===== src/rtl/seq_pattern_gen.sv =====
// rtl/seq_pattern_gen.sv - serial MSB-first pattern generator with repeat count and zero-fill gaps
module seq_pattern_gen #(
    parameter int PAT_W = 4,
    parameter int CNT_W = 4,
    parameter int GAP_W = 3
) (
    input  logic             clk,
    input  logic             clear,
    input  logic             start,
    input  logic [PAT_W-1:0] pattern,
    input  logic [CNT_W-1:0] repeat_cnt,
    input  logic [GAP_W-1:0] gap,
    output logic             out,
    output logic             out_valid,
    output logic             busy,
    output logic             done
);

    localparam int IDX_W = (PAT_W > 1) ? $clog2(PAT_W) : 1;
    localparam logic [IDX_W-1:0] IDX_MAX = IDX_W'(PAT_W - 1);

    typedef enum logic [1:0] {S_IDLE, S_SEND, S_GAP, S_DONE} state_t;

    state_t             state, state_n;
    logic [PAT_W-1:0]   pat_q, pat_n;
    logic [CNT_W-1:0]   rep_left, rep_n;
    logic [GAP_W-1:0]   gap_q, gapq_n;
    logic [GAP_W-1:0]   gap_left, gapl_n;
    logic [IDX_W-1:0]   idx, idx_n;
    logic               out_n, valid_n, busy_n, done_n;

    always_ff @(posedge clk or posedge clear) begin
        if (clear) begin
            state     <= S_IDLE;
            pat_q     <= '0;
            rep_left  <= '0;
            gap_q     <= '0;
            gap_left  <= '0;
            idx       <= '0;
            out       <= 1'b0;
            out_valid <= 1'b0;
            busy      <= 1'b0;
            done      <= 1'b0;
        end else begin
            state     <= state_n;
            pat_q     <= pat_n;
            rep_left  <= rep_n;
            gap_q     <= gapq_n;
            gap_left  <= gapl_n;
            idx       <= idx_n;
            out       <= out_n;
            out_valid <= valid_n;
            busy      <= busy_n;
            done      <= done_n;
        end
    end

    // rep_left counts repetitions still owed after the one on the wire;
    // gap_left counts fill bits still owed after the one on the wire.
    always_comb begin
        state_n = state;
        pat_n   = pat_q;
        rep_n   = rep_left;
        gapq_n  = gap_q;
        gapl_n  = gap_left;
        idx_n   = idx;
        out_n   = 1'b0;
        valid_n = 1'b0;
        busy_n  = 1'b0;
        done_n  = 1'b0;
        case (state)
            S_IDLE: begin
                if (start) begin
                    pat_n  = pattern;
                    gapq_n = gap;
                    if (repeat_cnt != '0) begin
                        rep_n   = repeat_cnt - 1'b1;
                        idx_n   = IDX_MAX;
                        out_n   = pattern[PAT_W-1];
                        valid_n = 1'b1;
                        busy_n  = 1'b1;
                        state_n = S_SEND;
                    end else begin
                        rep_n   = '0;
                        done_n  = 1'b1;
                        state_n = S_DONE;
                    end
                end
            end
            S_SEND: begin
                valid_n = 1'b1;
                busy_n  = 1'b1;
                if (idx != '0) begin
                    idx_n = idx - 1'b1;
                    out_n = pat_q[idx_n];
                end else if (rep_left != '0) begin
                    rep_n = rep_left - 1'b1;
                    if (gap_q != '0) begin
                        gapl_n  = gap_q - 1'b1;
                        state_n = S_GAP;
                    end else begin
                        idx_n = IDX_MAX;
                        out_n = pat_q[PAT_W-1];
                    end
                end else begin
                    valid_n = 1'b0;
                    busy_n  = 1'b0;
                    done_n  = 1'b1;
                    state_n = S_DONE;
                end
            end
            S_GAP: begin
                valid_n = 1'b1;
                busy_n  = 1'b1;
                if (gap_left != '0) begin
                    gapl_n = gap_left - 1'b1;
                end else begin
                    idx_n   = IDX_MAX;
                    out_n   = pat_q[PAT_W-1];
                    state_n = S_SEND;
                end
            end
            S_DONE: state_n = S_IDLE;
            default: state_n = S_IDLE;
        endcase
    end

endmodule


===== config.mk =====
export PLATFORM = asap7
export DESIGN_NAME = seq_pattern_gen
export DESIGN_NICKNAME = d
export VERILOG_FILES = /design/src/rtl/seq_pattern_gen.sv
export SDC_FILE = /design/constraint.sdc
export NUM_CORES = 1
export LEC_CHECK = 0
export BUFFER_PORTS_ARGS = -buffer_cell BUFx3_ASAP7_75t_R
export CAP_MARGIN = 40
export CORE_ASPECT_RATIO = 0.6
export CORE_MARGIN = 1.5
export CORE_UTILIZATION = 43
export CORNER = TC
export CTS_BUF_LIST = BUFx8_ASAP7_75t_R BUFx16f_ASAP7_75t_R
export CTS_CLUSTER_SIZE = 10
export DETAILED_ROUTE_END_ITERATION = 10
export PLACE_DENSITY_LB_ADDON = 0.08
export RECOVER_POWER = 25
export SLEW_MARGIN = 10
export SYNTH_ARGS = -nofsm -noshare
export SYNTH_HDL_FRONTEND = slang
export SYNTH_SLANG_ARGS = --single-unit

===== constraint.sdc =====
# times in ps, capacitances in fF
create_clock -name clk -period 255 [get_ports clk]
set_input_delay 51 -clock clk [delete_from_list [all_inputs] [get_ports clk]]
set_output_delay 51 -clock clk [all_outputs]
set_load 3 [all_outputs]

* After elaboration in Yosys (flattened, before gate mapping)
Cells that the tools add are included.
** Storage, ports and cells
- Memories kept :: 0
- ROM bits :: 0
- Memory bits (writable) :: 0
- Output and inout port bits :: 4
- Latch bits :: 0
- Word-level logic and storage cells :: 85
- Bits in registers :: 21
- Input bits :: 14
** Operators by class
- Multiply operators :: 0
- Shifts and indexed selects :: 0
- $lt $le $gt $ge :: 1
- Multiplexer cells :: 43
- Div/mod/pow operators :: 0
- Reductions and logical operators :: 14
- Bitwise operators :: 0
- Equal/unequal tests :: 13
- Add/sub/neg operators :: 5
** Operators by type and width (number)
- 2-bit two-way mux :: 12
- 4-bit two-way mux :: 4
- 1-bit two-way mux :: 15
- 2-bit != test (second input constant) :: 7
- 3-bit two-way mux :: 4
- 3-bit != test (second input constant) :: 3
- 3-bit nonzero test :: 3
- 2-bit case mux with 4 select lines :: 1
- 4-bit case mux with 2 select lines :: 1
- 4-bit AND reduction :: 2
- 4-bit nonzero test :: 2
- 4-bit by 1-bit subtractor with 4-bit output (second input constant) :: 2
- 1-bit case mux with 3 select lines :: 2
- 2-bit case mux with 3 select lines :: 1
- 3-bit case mux with 2 select lines :: 1
- 6-bit AND reduction :: 1
- 2-bit nonzero test :: 3
- 3-bit by 1-bit subtractor with 3-bit output (second input constant) :: 2
- 5-bit AND reduction :: 1
- 2-bit == test (second input constant) :: 2
- 2-bit by 3-bit less-than comparator with 1-bit output (second input constant) :: 1
- 1-bit binary-select mux with 2-bit select :: 1
- 2-bit by 1-bit == test with 1-bit output (second input constant) :: 1
- 2-bit logical NOT :: 1
- other kinds (3) :: 3

* Longest topological paths before layout
Gate-level depths: netlist of run 1.
- Depth after elaboration :: 5
- Mapped depth :: 6
- Gate-level depth less buffers :: 4

* Worst setup path after synthesis of run 1
No wires, ideal clock.
- Kind :: reg-to-reg
- From :: register rep_left[0]
- To :: register gap_left[0]
- Clock period less this slack :: 239.4 ps
- Path slack :: 15.6 ps
- Arrival :: 220.4 ps
- Required time :: 236.0 ps
- Path buffers :: 1
- Cell stages (with the launch flop) :: 6
- Path through :: DFFASRHQNx1 > AND4x2 > BUFx6f > OR5x1 > NAND2x1 > AO211x2
** Between the ends
- Longest elaborated chain between the ends :: 3
** Ends and longest elaborated chain
- start, declared :: RTL line 26 : logic [CNT_W-1:0] rep_left, rep_n;
- start signal, assigned :: RTL line 47 : rep_left <= rep_n;
- 4-bit nonzero test :: RTL line 96 : end else if (rep_left != '0) begin
- 2-bit != test (no source line)
- 5-bit AND reduction (no source line)
- end signal, assigned :: RTL line 49 : gap_left <= gapl_n;
- end, declared :: RTL line 28 : logic [GAP_W-1:0] gap_left, gapl_n;
Every way passes these cells.
A chain may end at the register's enable or synchronous reset.

* Final worst setup path of run 1
- From :: register rep_left[2]
- To :: register gap_left[0]
Same word-level chain as after synthesis.

==> flow_summary.json, run 1 <==
{
  "yosysSeqAreaShare_pct": 40.0,
  "cp_max_fo": 9,
  "synthDistinctLibCells": 34,
  "arrival_ps": 271,
  "final_area_um2": 24.1,
  "syn_inst": 148,
  "setup.worst_path.start_class": "flop",
  "grt_usage_pct": 5.30,
  "dr_wl_m3_um": 178,
  "syn_area_um2": 19.9,
  "viasPerCell": 6.70,
  "yosysWarnings": 1,
  "ctsHoldBuffers": 0,
  "placed_area_um2": 23.5,
  "cts_sinks": 21,
  "synth.largest_area_cell": "DFFASRHQNx1",
  "core_area_um2": 44.9,
  "post_cts_resize_count": 0,
  "final_nets": 206,
  "synth_comb_area_leader": "simple AND/OR/NAND/NOR gates",
  "synth_top_area_share_pct": 40.0,
  "crit_type": "flop to flop",
  "syn_area_per_cell_um2": 0.134,
  "dr.pass1.iters": 4,
  "dieHeight_um": 8.27,
  "wl_um": 403,
  "grt_setup_unrepaired": "false",
  "cts_made_buffers": 3,
  "cts_buffer_depth": 2,
  "grt_max_degree": 22,
  "worst_ir_drop_vdd_v": 0.00313,
  "finClkSkew_ps": 2.25,
  "cap_violations": 0,
  "dieArea_um2": 97.4,
  "grt_pass1_wl_um": 663,
  "drtIter0Drc": 65,
  "setup_violations": 0,
  "n_fill_cell": 246,
  "portBuffers": 17,
  "synthSimpleGateAreaFrac_pct": 26.5,
  "hold_slack_ps": 26.2,
  "ant_nets": 0,
  "synthAdderAreaFrac_pct": 0,
  "cts_tree": "built",
  "p_leak_uw": 0.0224,
  "dp_hpwl_um": 322,
  "drive_gt1_share_pct": 32.5,
  "clk_latency_ps": 46,
  "grt_pass1_vias": 1409,
  "drc": 0,
  "r2r_slack_ps": 14,
  "hp-class": "input port to flop",
  "multi_input_area_um2": 10.2,
  "synth_xor_area_share_pct": 1.61,
  "ios": 18,
  "synth_seq_cells": 21,
  "m2_length_um": 171,
  "slew_violations": 0,
  "die_w_um": 11.8,
  "status": "complete, no violations",
  "gp_congestion": 0.589,
  "clock-root-buffer": "BUFx8",
  "initial_core_util_pct": 44.3,
  "fmax_mhz": 4140,
  "m4_length_um": 36,
  "power_density_mw_per_mm2": 6320,
  "cts_setup_buffers": 0,
  "cts.clk_slew.worst_paths_ps": 16,
  "rows": 19,
  "fin_crit_ps": 241,
  "relSlewSlack_pct": 43.2,
  "htreeDepth": 1,
  "critical_path_required_ps": 285,
  "tns_ps": 0,
  "fin_crit_sh_pct": 94.7,
  "diodes": 0,
  "ys_top_cells_by_area": "DFFASRHQNx1, NAND2x1, OA21x2",
  "finalHoldViolations": 0,
  "area_delta_synth_final_pct": 21.3,
  "post_drt_wl_per_cell_um": 1.76,
  "vias": 1534,
  "total_power_uw": 152,
  "seq_area_um2": 7.96,
  "synth_compound_area_share_pct": 23.4,
  "cp-end-kind": "flop",
  "grt_overflow": 0,
  "worst_slew_pin_slew_ps": 182
}
-- metal layers --
| metal | vias up | track usage [%] | share of wire, % |
|---|---|---|---|
| M6 | 0 | 0 | 0 |
| M4 | 16 | 2.03 | 8.9 |
| M1 | 586 | - | - |
| M7 | - | 0 | 0 |
| M5 | 0 | 1.40 | 3.7 |
| M3 | 89 | 9.43 | 44 |
| M2 | 843 | 13.1 | 42 |
-- worst max-delay path: stages, from the launching register on --
cell and delay [ps]:
DFFASRHQNx1 71, AND4x2 38, OR5x1 60, NAND2x1 23, AO211x2 33
-- sequential cells by signal (all words and copies together) (netlist names) --
signal / flops
pat_q: 4
rep_left: 4
gap_left: 3
gap_q: 3
idx: 2
state: 2
busy: 1
done: 1
out: 1
-- power breakdown --
group | switching [µW] | leakage [µW] | internal [µW] | total [µW]
logic | 7.72 | 0.0181 | 5.91 | 13.7
registers | 0 | 0.00358 | 66.2 | 66.2
clock network | 31.3 | 0.000767 | 41.1 | 72.4
-- area by class of cell --
class / count / area share [%]
Clock buffer: 3 / 2.18
Clock inverter: 1 / 0.242
Inverter: 18 / 3.33
Multi-Input combinational cell: 99 / 42.5
Sequential cell: 21 / 33.0
Tap cell: 38 / 4.59
Tie cell: 21 / 3.81
Timing Repair Buffer: 28 / 10.3
-- placed cells by master, fill, tap and decap left out, drive strengths merged --
cell type  netlist  routed
TIEHI            1      21
OA211            3       3
AND4             4       4
OAI22            1       1
OAI21            6       6
BUF              9      31
AO211            1       1
AND5             1       1
DFFASRHQN       21      21
NOR3             1       1
OR4              5       5
XNOR2            2       2
OR5              2       2
AO221            1       1
OA21            11      11
NAND2           13      13
AND2             7       7
AO21            10      10
AOI22            1       1
AO32             3       3
AO22             2       2
AND3             9       9
INV             18      19
NOR2             4       4
OR2              1       1
OR3              8       8
NAND3            1       1
AO222            1       1
AOI21            1       1
-- path summary, 6_finish.rpt --
| path | from | depth (start not counted) | endpoint |
|---|---|---|---|
| hold reg to reg | rep_left[2]$_DFFE_PP0P_ | 1 | rep_left[2]$_DFFE_PP0P_ |
| min in group asynchronous | clear | 2 | done$_DFF_PP0_ |
| setup reg to reg | rep_left[2]$_DFFE_PP0P_ | 4 | gap_left[0]$_DFFE_PP0P_ |
| setup / recovery | rep_left[2]$_DFFE_PP0P_ | 4 | gap_left[0]$_DFFE_PP0P_ |
| hold / removal | gap[2] | 2 | gap_q[2]$_DFFE_PP0P_ |
| max in group asynchronous | clear | 2 | gap_q[1]$_DFFE_PP0P_ |
-- kinds of logic (layout without fill, tap and decap cells) --
kind of cell / count (synthesis) / in the layout
and+or+nand+nor: 56 / 56
AOI/OAI and AO/OA: 41 / 41
buffers and inverters: 27 / 50
DFF: 21 / 21
xor gates and xnor gates: 2 / 2
other: 1 / 21
-- synth_stat cells (all sizes together) --
master	number
OR2	1
AO21	10
AOI22	1
INV	18
NAND3	1
AO32	3
OR3	8
AO222	1
OR4	5
AND5	1
AO221	1
AO211	1
OAI22	1
BUF	9
AOI21	1
OR5	2
NOR2	4
TIEHI	1
AND2	7
NOR3	1
NAND2	13
XNOR2	2
AND4	4
AND3	9
DFFASRHQN	21
AO22	2
OAI21	6
OA21	11
OA211	3
-- per-stage QoR --
step / utilization, % / std cells / setup slack (ps)
2_1_floorplan: - / 168 / 15.6
3_3_place_gp: 52.5 / 225 / 24.3
3_5_place_dp: 52.5 / 225 / 16.0
4_1_cts: 53.8 / 229 / 16.6
5_1_grt: 53.7 / 229 / 9.10
6_report: 53.7 / 229 / 13.6
Note: power is estimated with default switching activity, not from simulation.
==> inputs of run 2 (changes only) <==
CELL_PAD_IN_SITES_DETAIL_PLACEMENT = 1   (was unset)
CELL_PAD_IN_SITES_GLOBAL_PLACEMENT = 1   (was unset)
CORE_UTILIZATION = 42   (was 43)
RECOVER_POWER = 50   (was 25)
clock period = 200 ps   (was 255 ps; I/O delays follow)
==> run 2 against run 1 <==
- global-route usage is 0.57 points higher
- critical path type unchanged
- via count is 8.0% higher
- sequential share of layout area is 3.3 points lower
- worst setup slack worse by 35 ps
- core utilization is 5.3 points higher
- highest routed layer unchanged
- power is 28% higher
- routed wire length is 13% higher
- the run now ends with setup timing unresolved
- clock skew is 0.61 ps higher
==> flow_summary.json, run 2 (synthesized netlist as in run 1, its figures left out) <==
{
  "status": "finished with violations",
  "violations": "setup timing",
  "largest_registers": "pat_q (4), rep_left (4)",
  "core_area_um2": 45.4,
  "intPower_uw": 146,
  "dieHeight_um": 8.33,
  "viasPerCell": 6.55,
  "cap_violations": 0,
  "grt_overflow": 0,
  "ctsHoldBuffers": 0,
  "dieArea_um2": 99.0,
  "rows": 19,
  "clock-root-buffer": "BUFx8",
  "diodes": 0,
  "worst_ir_drop_vdd_v": 0.00342,
  "tns_ps": -150,
  "relSlewSlack_pct": 70.8,
  "dr.pass1.iters": 2,
  "slew_violations": 0,
  "instances_no_fill": 253,
  "power_density_mw_per_mm2": 7270,
  "critical_path_required_ps": 240,
  "fmax_mhz": 4510,
  "area_delta_synth_final_pct": 34.8,
  "drive_gt1_share_pct": 41.9,
  "finalWorstSetupSlack_ps": -21.7,
  "total_power_uw": 195,
  "ant_nets": 0,
  "ios": 18,
  "cp_max_fo": 5,
  "htreeDepth": 1,
  "portBuffers": 17,
  "cts_made_buffers": 3,
  "hp-class": "input port to flop",
  "grt_usage_pct": 5.87,
  "grt_pass1_wl_um": 750,
  "fin_crit_ps": 222,
  "setup.worst_path.start_class": "flop",
  "final_common_cell": "BUFx3",
  "cts.clk_slew.worst_paths_ps": 17,
  "clk_latency_ps": 46,
  "dp_hpwl_um": 370,
  "critPathMaxStageDelay_ps": 62,
  "cts_buffer_depth": 2,
  "final_nets": 230,
  "wl_um": 457,
  "worst_slew_pin_slew_ps": 93.4,
  "grt_pass1_vias": 1541,
  "vias": 1656,
  "clkPwrFrac_pct": 46.6,
  "n_fill_cell": 352,
  "post_drt_wl_per_cell_um": 1.81,
  "cts_tree": "built",
  "seq_area_um2": 7.96,
  "finalHoldViolations": 0,
  "drtIter0Drc": 44,
  "gp_congestion": 0.592,
  "drc": 0,
  "finClkSkew_ps": 2.87,
  "grt_setup_unrepaired": "true",
  "swShare_pct": 25.2,
  "p_switching_uw": 49.1,
  "multi_input_area_um2": 10.5,
  "combPwrFrac_pct": 10.1,
  "die_w_um": 11.9,
  "initial_core_util_pct": 43.8,
  "crit_type": "flop to flop",
  "fin_crit_sh_pct": 111,
  "mostFrequentLayoutCells": "BUFx3, DFFASRHQNx1, TIEHIx1",
  "cp-end-kind": "flop",
  "p_seq_share_pct": 43.3,
  "p_leak_uw": 0.0287,
  "cts_sinks": 21,
  "placed_cells": 246,
  "setup_violations": 17,
  "grt_max_degree": 22,
  "path_cells": "AND4x2 -> BUFx6f -> OAI21x1 -> AO221x1 -> OA211x2",
  "crit_slowest_cell": "DFFASRHQNx1",
  "arrival_ps": 262
}
[run 2: cell count changes in the layout (fill, tap and decap cells not counted), moves of 2 or more]
cell    previous run  this run
BUFx6f             1         7
BUFx3             26        43
INVx2              2         0
AND3x1             9         6
AND3x2             0         3
[run 2: repair_timing]
item	CTS	global route
endpoints found under the setup margin	20	20
resized for setup	7	3
pin swaps	10	6
setup buffers	2	1
endpoints found under the hold margin	0	0
[run 2: power groups by stage]
stage	Combinational (µW)	Clock, µW	Sequential [µW]
final	19.7	90.8	84.4
after global routing	20.9	94.2	84.4
after CTS	19.9	91.4	84.5
after detailed placement	19.8	0	86.5
after global placement	19.3	0	86.5
after floorplan	8.41	0	86.5
[run 2: metal layers]
metal | GRT usage [%] | vias to the layer above | wire (µm)
M5 | 0.647 | 0 | 7
M7 | 0 | - | 0
M2 | 14.4 | 925 | 194
M6 | 0 | 0 | 0
M4 | 2.29 | 12 | 41
M1 | - | 634 | -
M3 | 11.3 | 85 | 214
[run 2: cell type report]
cell class / count / share of cell area, %
well taps: 38 / 4.13
flip-flops and latches: 21 / 29.7
tie cells: 21 / 3.43
inverters: 18 / 3.21
multi-input cells: 99 / 39.0
repair buffers: 52 / 18.4
clock inverters: 1 / 0.163
clock buffers: 3 / 1.96
[run 2: worst max-delay path: cells and delay by family, from the launching register on]
kind / cells / cell delay (ps)
simple gates: 1 / 48
buf+inv: 1 / 24
flops: 1 / 62
compound gates: 3 / 81
[run 2: path summary, 6_finish.rpt]
check,from,to,slack (ps),cells past startpoint
worst max-delay path,rep_left[3]$_DFFE_PP0P_,idx[1]$_DFFE_PP0P_,-22,5
worst min-delay path,pattern[0],pat_q[0]$_DFFE_PP0P_,17,2
worst min register to register,pat_q[1]$_DFFE_PP0P_,pat_q[1]$_DFFE_PP0P_,71,2
worst max register to register,rep_left[3]$_DFFE_PP0P_,idx[1]$_DFFE_PP0P_,-22,5
min in group asynchronous,clear,rep_left[1]$_DFFE_PP0P_,26,3
max in group asynchronous,clear,state[1]$_DFFE_PP0P_,146,3
[run 2: metrics by stage]
stage	util, %	cell area [µm²]	setup slack (ps)	hold slack, ps
finish	59.0	26.8	-21.7	16.5
global route	59.0	26.8	-24.7	16.1
CTS	58.7	26.7	-17.5	16.7
detailed placement	56.5	25.7	-18.7	66.2
global placement	56.5	25.7	-16.4	65.8
floorplan	-	21.0	-29.8	48.4
==> inputs of run 3 (changes only) <==
==> constraint.sdc (replaced) <==
# times in ps, capacitances in fF
create_clock -name clk -period 200 [get_ports clk]
set_input_delay 20 -clock clk [delete_from_list [all_inputs] [get_ports clk]]
set_output_delay 20 -clock clk [all_outputs]
set_load 3 [all_outputs]
==> run 3 against run 2 <==
- the run still ends with setup timing unresolved
- first-iteration DRC count fell by 27%
- clock skew fell by 0.78 ps
- maximum frequency rose by 0.26%
==> flow_summary.json, run 3 (synthesized netlist as in run 1, its figures left out) <==
{
  "combPwrFrac_pct": 10.5,
  "p_leak_uw": 0.0304,
  "hp-class": "input port to flop",
  "cts_tree": "built",
  "r2r_slack_ps": -21,
  "hold_slack_ps": 2.90,
  "n_fill_cell": 349,
  "htreeDepth": 1,
  "cp-end-kind": "flop",
  "p_switching_uw": 50.1,
  "finalWorstSetupSlack_ps": -21.1,
  "critical_path_required_ps": 230,
  "setup.worst_path.start_class": "flop",
  "final_area_um2": 27.9,
  "viasPerCell": 6.52,
  "cts_made_buffers": 3,
  "diodes": 0,
  "worst_ir_drop_vdd_v": 0.00348,
  "cts.clk_slew.worst_paths_ps": 16,
  "clock-root-buffer": "BUFx8",
  "path_cells": "BUFx6f -> OR5x1 -> NAND2x1 -> AO211x2",
  "fin_crit_ps": 221,
  "ant_nets": 0,
  "rows": 19,
  "worst_slew_pin_slew_ps": 96.6,
  "dr.pass1.iters": 3,
  "clkPwrFrac_pct": 46.5,
  "drc": 0,
  "r2r_start": "state[0]$_DFFE_PP0P_",
  "cap_violations": 0,
  "crit_type": "flop to flop",
  "portBuffers": 17,
  "r2r_cells": 4,
  "post_drt_wl_per_cell_um": 1.94,
  "drive_gt1_share_pct": 45.3,
  "cts_sinks": 21,
  "p_seq_share_pct": 43.0,
  "finalHoldViolations": 0,
  "fmax_mhz": 4520,
  "dp_hpwl_um": 384,
  "final_common_cell": "BUFx3",
  "clk_latency_ps": 45,
  "swShare_pct": 25.5,
  "grt_overflow": 0,
  "slew_violations": 0,
  "min_from": "start",
  "fin_util_pct": 61.3,
  "vias": 1702,
  "grt_max_degree": 22,
  "intPower_uw": 146,
  "power_density_mw_per_mm2": 7040,
  "crit_slowest_cell": "DFFASRHQNx1",
  "wl_um": 506,
  "dieHeight_um": 8.33,
  "post-place-ws_ps": -22.0,
  "setup_violations": 19,
  "die_w_um": 11.9,
  "finClkSkew_ps": 2.09,
  "timing.rr.end": "gap_left[0]$_DFFE_PP0P_",
  "largest_registers": "pat_q (4), rep_left (4)",
  "area_delta_synth_final_pct": 40.1,
  "ios": 18,
  "mostFrequentLayoutCells": "BUFx3, DFFASRHQNx1, TIEHIx1",
  "violations": "setup timing",
  "grt_usage_pct": 6.54,
  "grt_pass1_wl_um": 810,
  "holdPathStages": 3,
  "core_area_um2": 45.4,
  "arrival_ps": 251,
  "relSlewSlack_pct": 69.8,
  "initial_core_util_pct": 43.8,
  "critPathTopFamily": "simple AND/OR/NAND/NOR gates",
  "final_nets": 238,
  "cp_max_fo": 8,
  "placed_area_um2": 25.2,
  "cts_buffer_depth": 2,
  "dieArea_um2": 99.0,
  "path_buf_inv": 1,
  "min_to": "state[1]$_DFFE_PP0P_",
  "critPathMaxStageDelay_ps": 60,
  "drtIter0Drc": 32,
  "grt_setup_unrepaired": "true",
  "gp_congestion": 0.589,
  "total_power_uw": 196,
  "status": "finished with violations",
  "grt_pass1_vias": 1634,
  "fin_crit_sh_pct": 111
}
## run 3: changes by cell type in the layout (fill, tap and decap cells not counted), sizes merged
| cell | delta |
|---|---|
| BUF | +8 |
## run 3: routing by layer
layer  routed length [µm]  track usage, %  vias up
M4                     46            2.21       15
M7                      0               0        -
M2                    212            15.5      950
M1                      -               -      650
M6                      0               0        0
M5                     12            1.29        0
M3                    235            12.8       87
## run 3: what timing repair did
item	in CTS	in global routing
hold buffers	7	0
hold endpoints to repair	7	0
setup endpoints to repair	18	19
setup buffers	7	2
resized for setup	9	1
gates cloned	0	0
pin swaps	3	4
## run 3: how the worst max path moves through the flow
stage / startpoint / endpoint / slack (ps) / cells after the start
floorplan: rep_left[0]$_DFFE_PP0P_ / gap_left[2]$_DFFE_PP0P_ / -30 / 5
global placement: rep_left[1]$_DFFE_PP0P_ / gap_left[0]$_DFFE_PP0P_ / -19 / 4
detailed placement: rep_left[1]$_DFFE_PP0P_ / gap_left[0]$_DFFE_PP0P_ / -22 / 4
CTS: rep_left[2]$_DFFE_PP0P_ / gap_left[0]$_DFFE_PP0P_ / -24 / 4
global route: rep_left[1]$_DFFE_PP0P_ / gap_left[0]$_DFFE_PP0P_ / -26 / 4
finish: state[0]$_DFFE_PP0P_ / gap_left[0]$_DFFE_PP0P_ / -21 / 4
## run 3: worst min-delay path: cells and delay by family
family / cells / cell delay (ps)
buffers and inverters: 1 / 19
AO/OA/AOI/OAI: 2 / 23
## run 3: per-stage QoR
step / instances / TNS, ps
after global routing: 261 / -306
after floorplan: 168 / -194
after global placement: 241 / -119
after detailed placement: 241 / -196
after CTS: 259 / -186
final: 261 / -214
## run 3: cell type report
| cell class | instances | area [µm²] | share of cell area, % |
|---|---|---|---|
| Clock buffer | 3 | 0.525 | 1.88 |
| Clock inverter | 1 | 0.0437 | 0.157 |
| Inverter | 18 | 0.860 | 3.09 |
| Multi-Input combinational cell | 99 | 10.9 | 39.0 |
| Sequential cell | 21 | 7.96 | 28.6 |
| Tap cell | 38 | 1.11 | 3.98 |
| Tie cell | 21 | 0.919 | 3.30 |
| Timing Repair Buffer | 60 | 5.58 | 20.0 |
## run 3: power by group through the flow
stage	clock network, µW	logic (µW)	registers, µW
floorplan	0	8.41	86.5
global placement	0	17.5	86.5
detailed placement	0	18.0	86.5
CTS	92.5	20.4	84.4
global route	96.5	21.6	84.3
finish	91.1	20.5	84.4
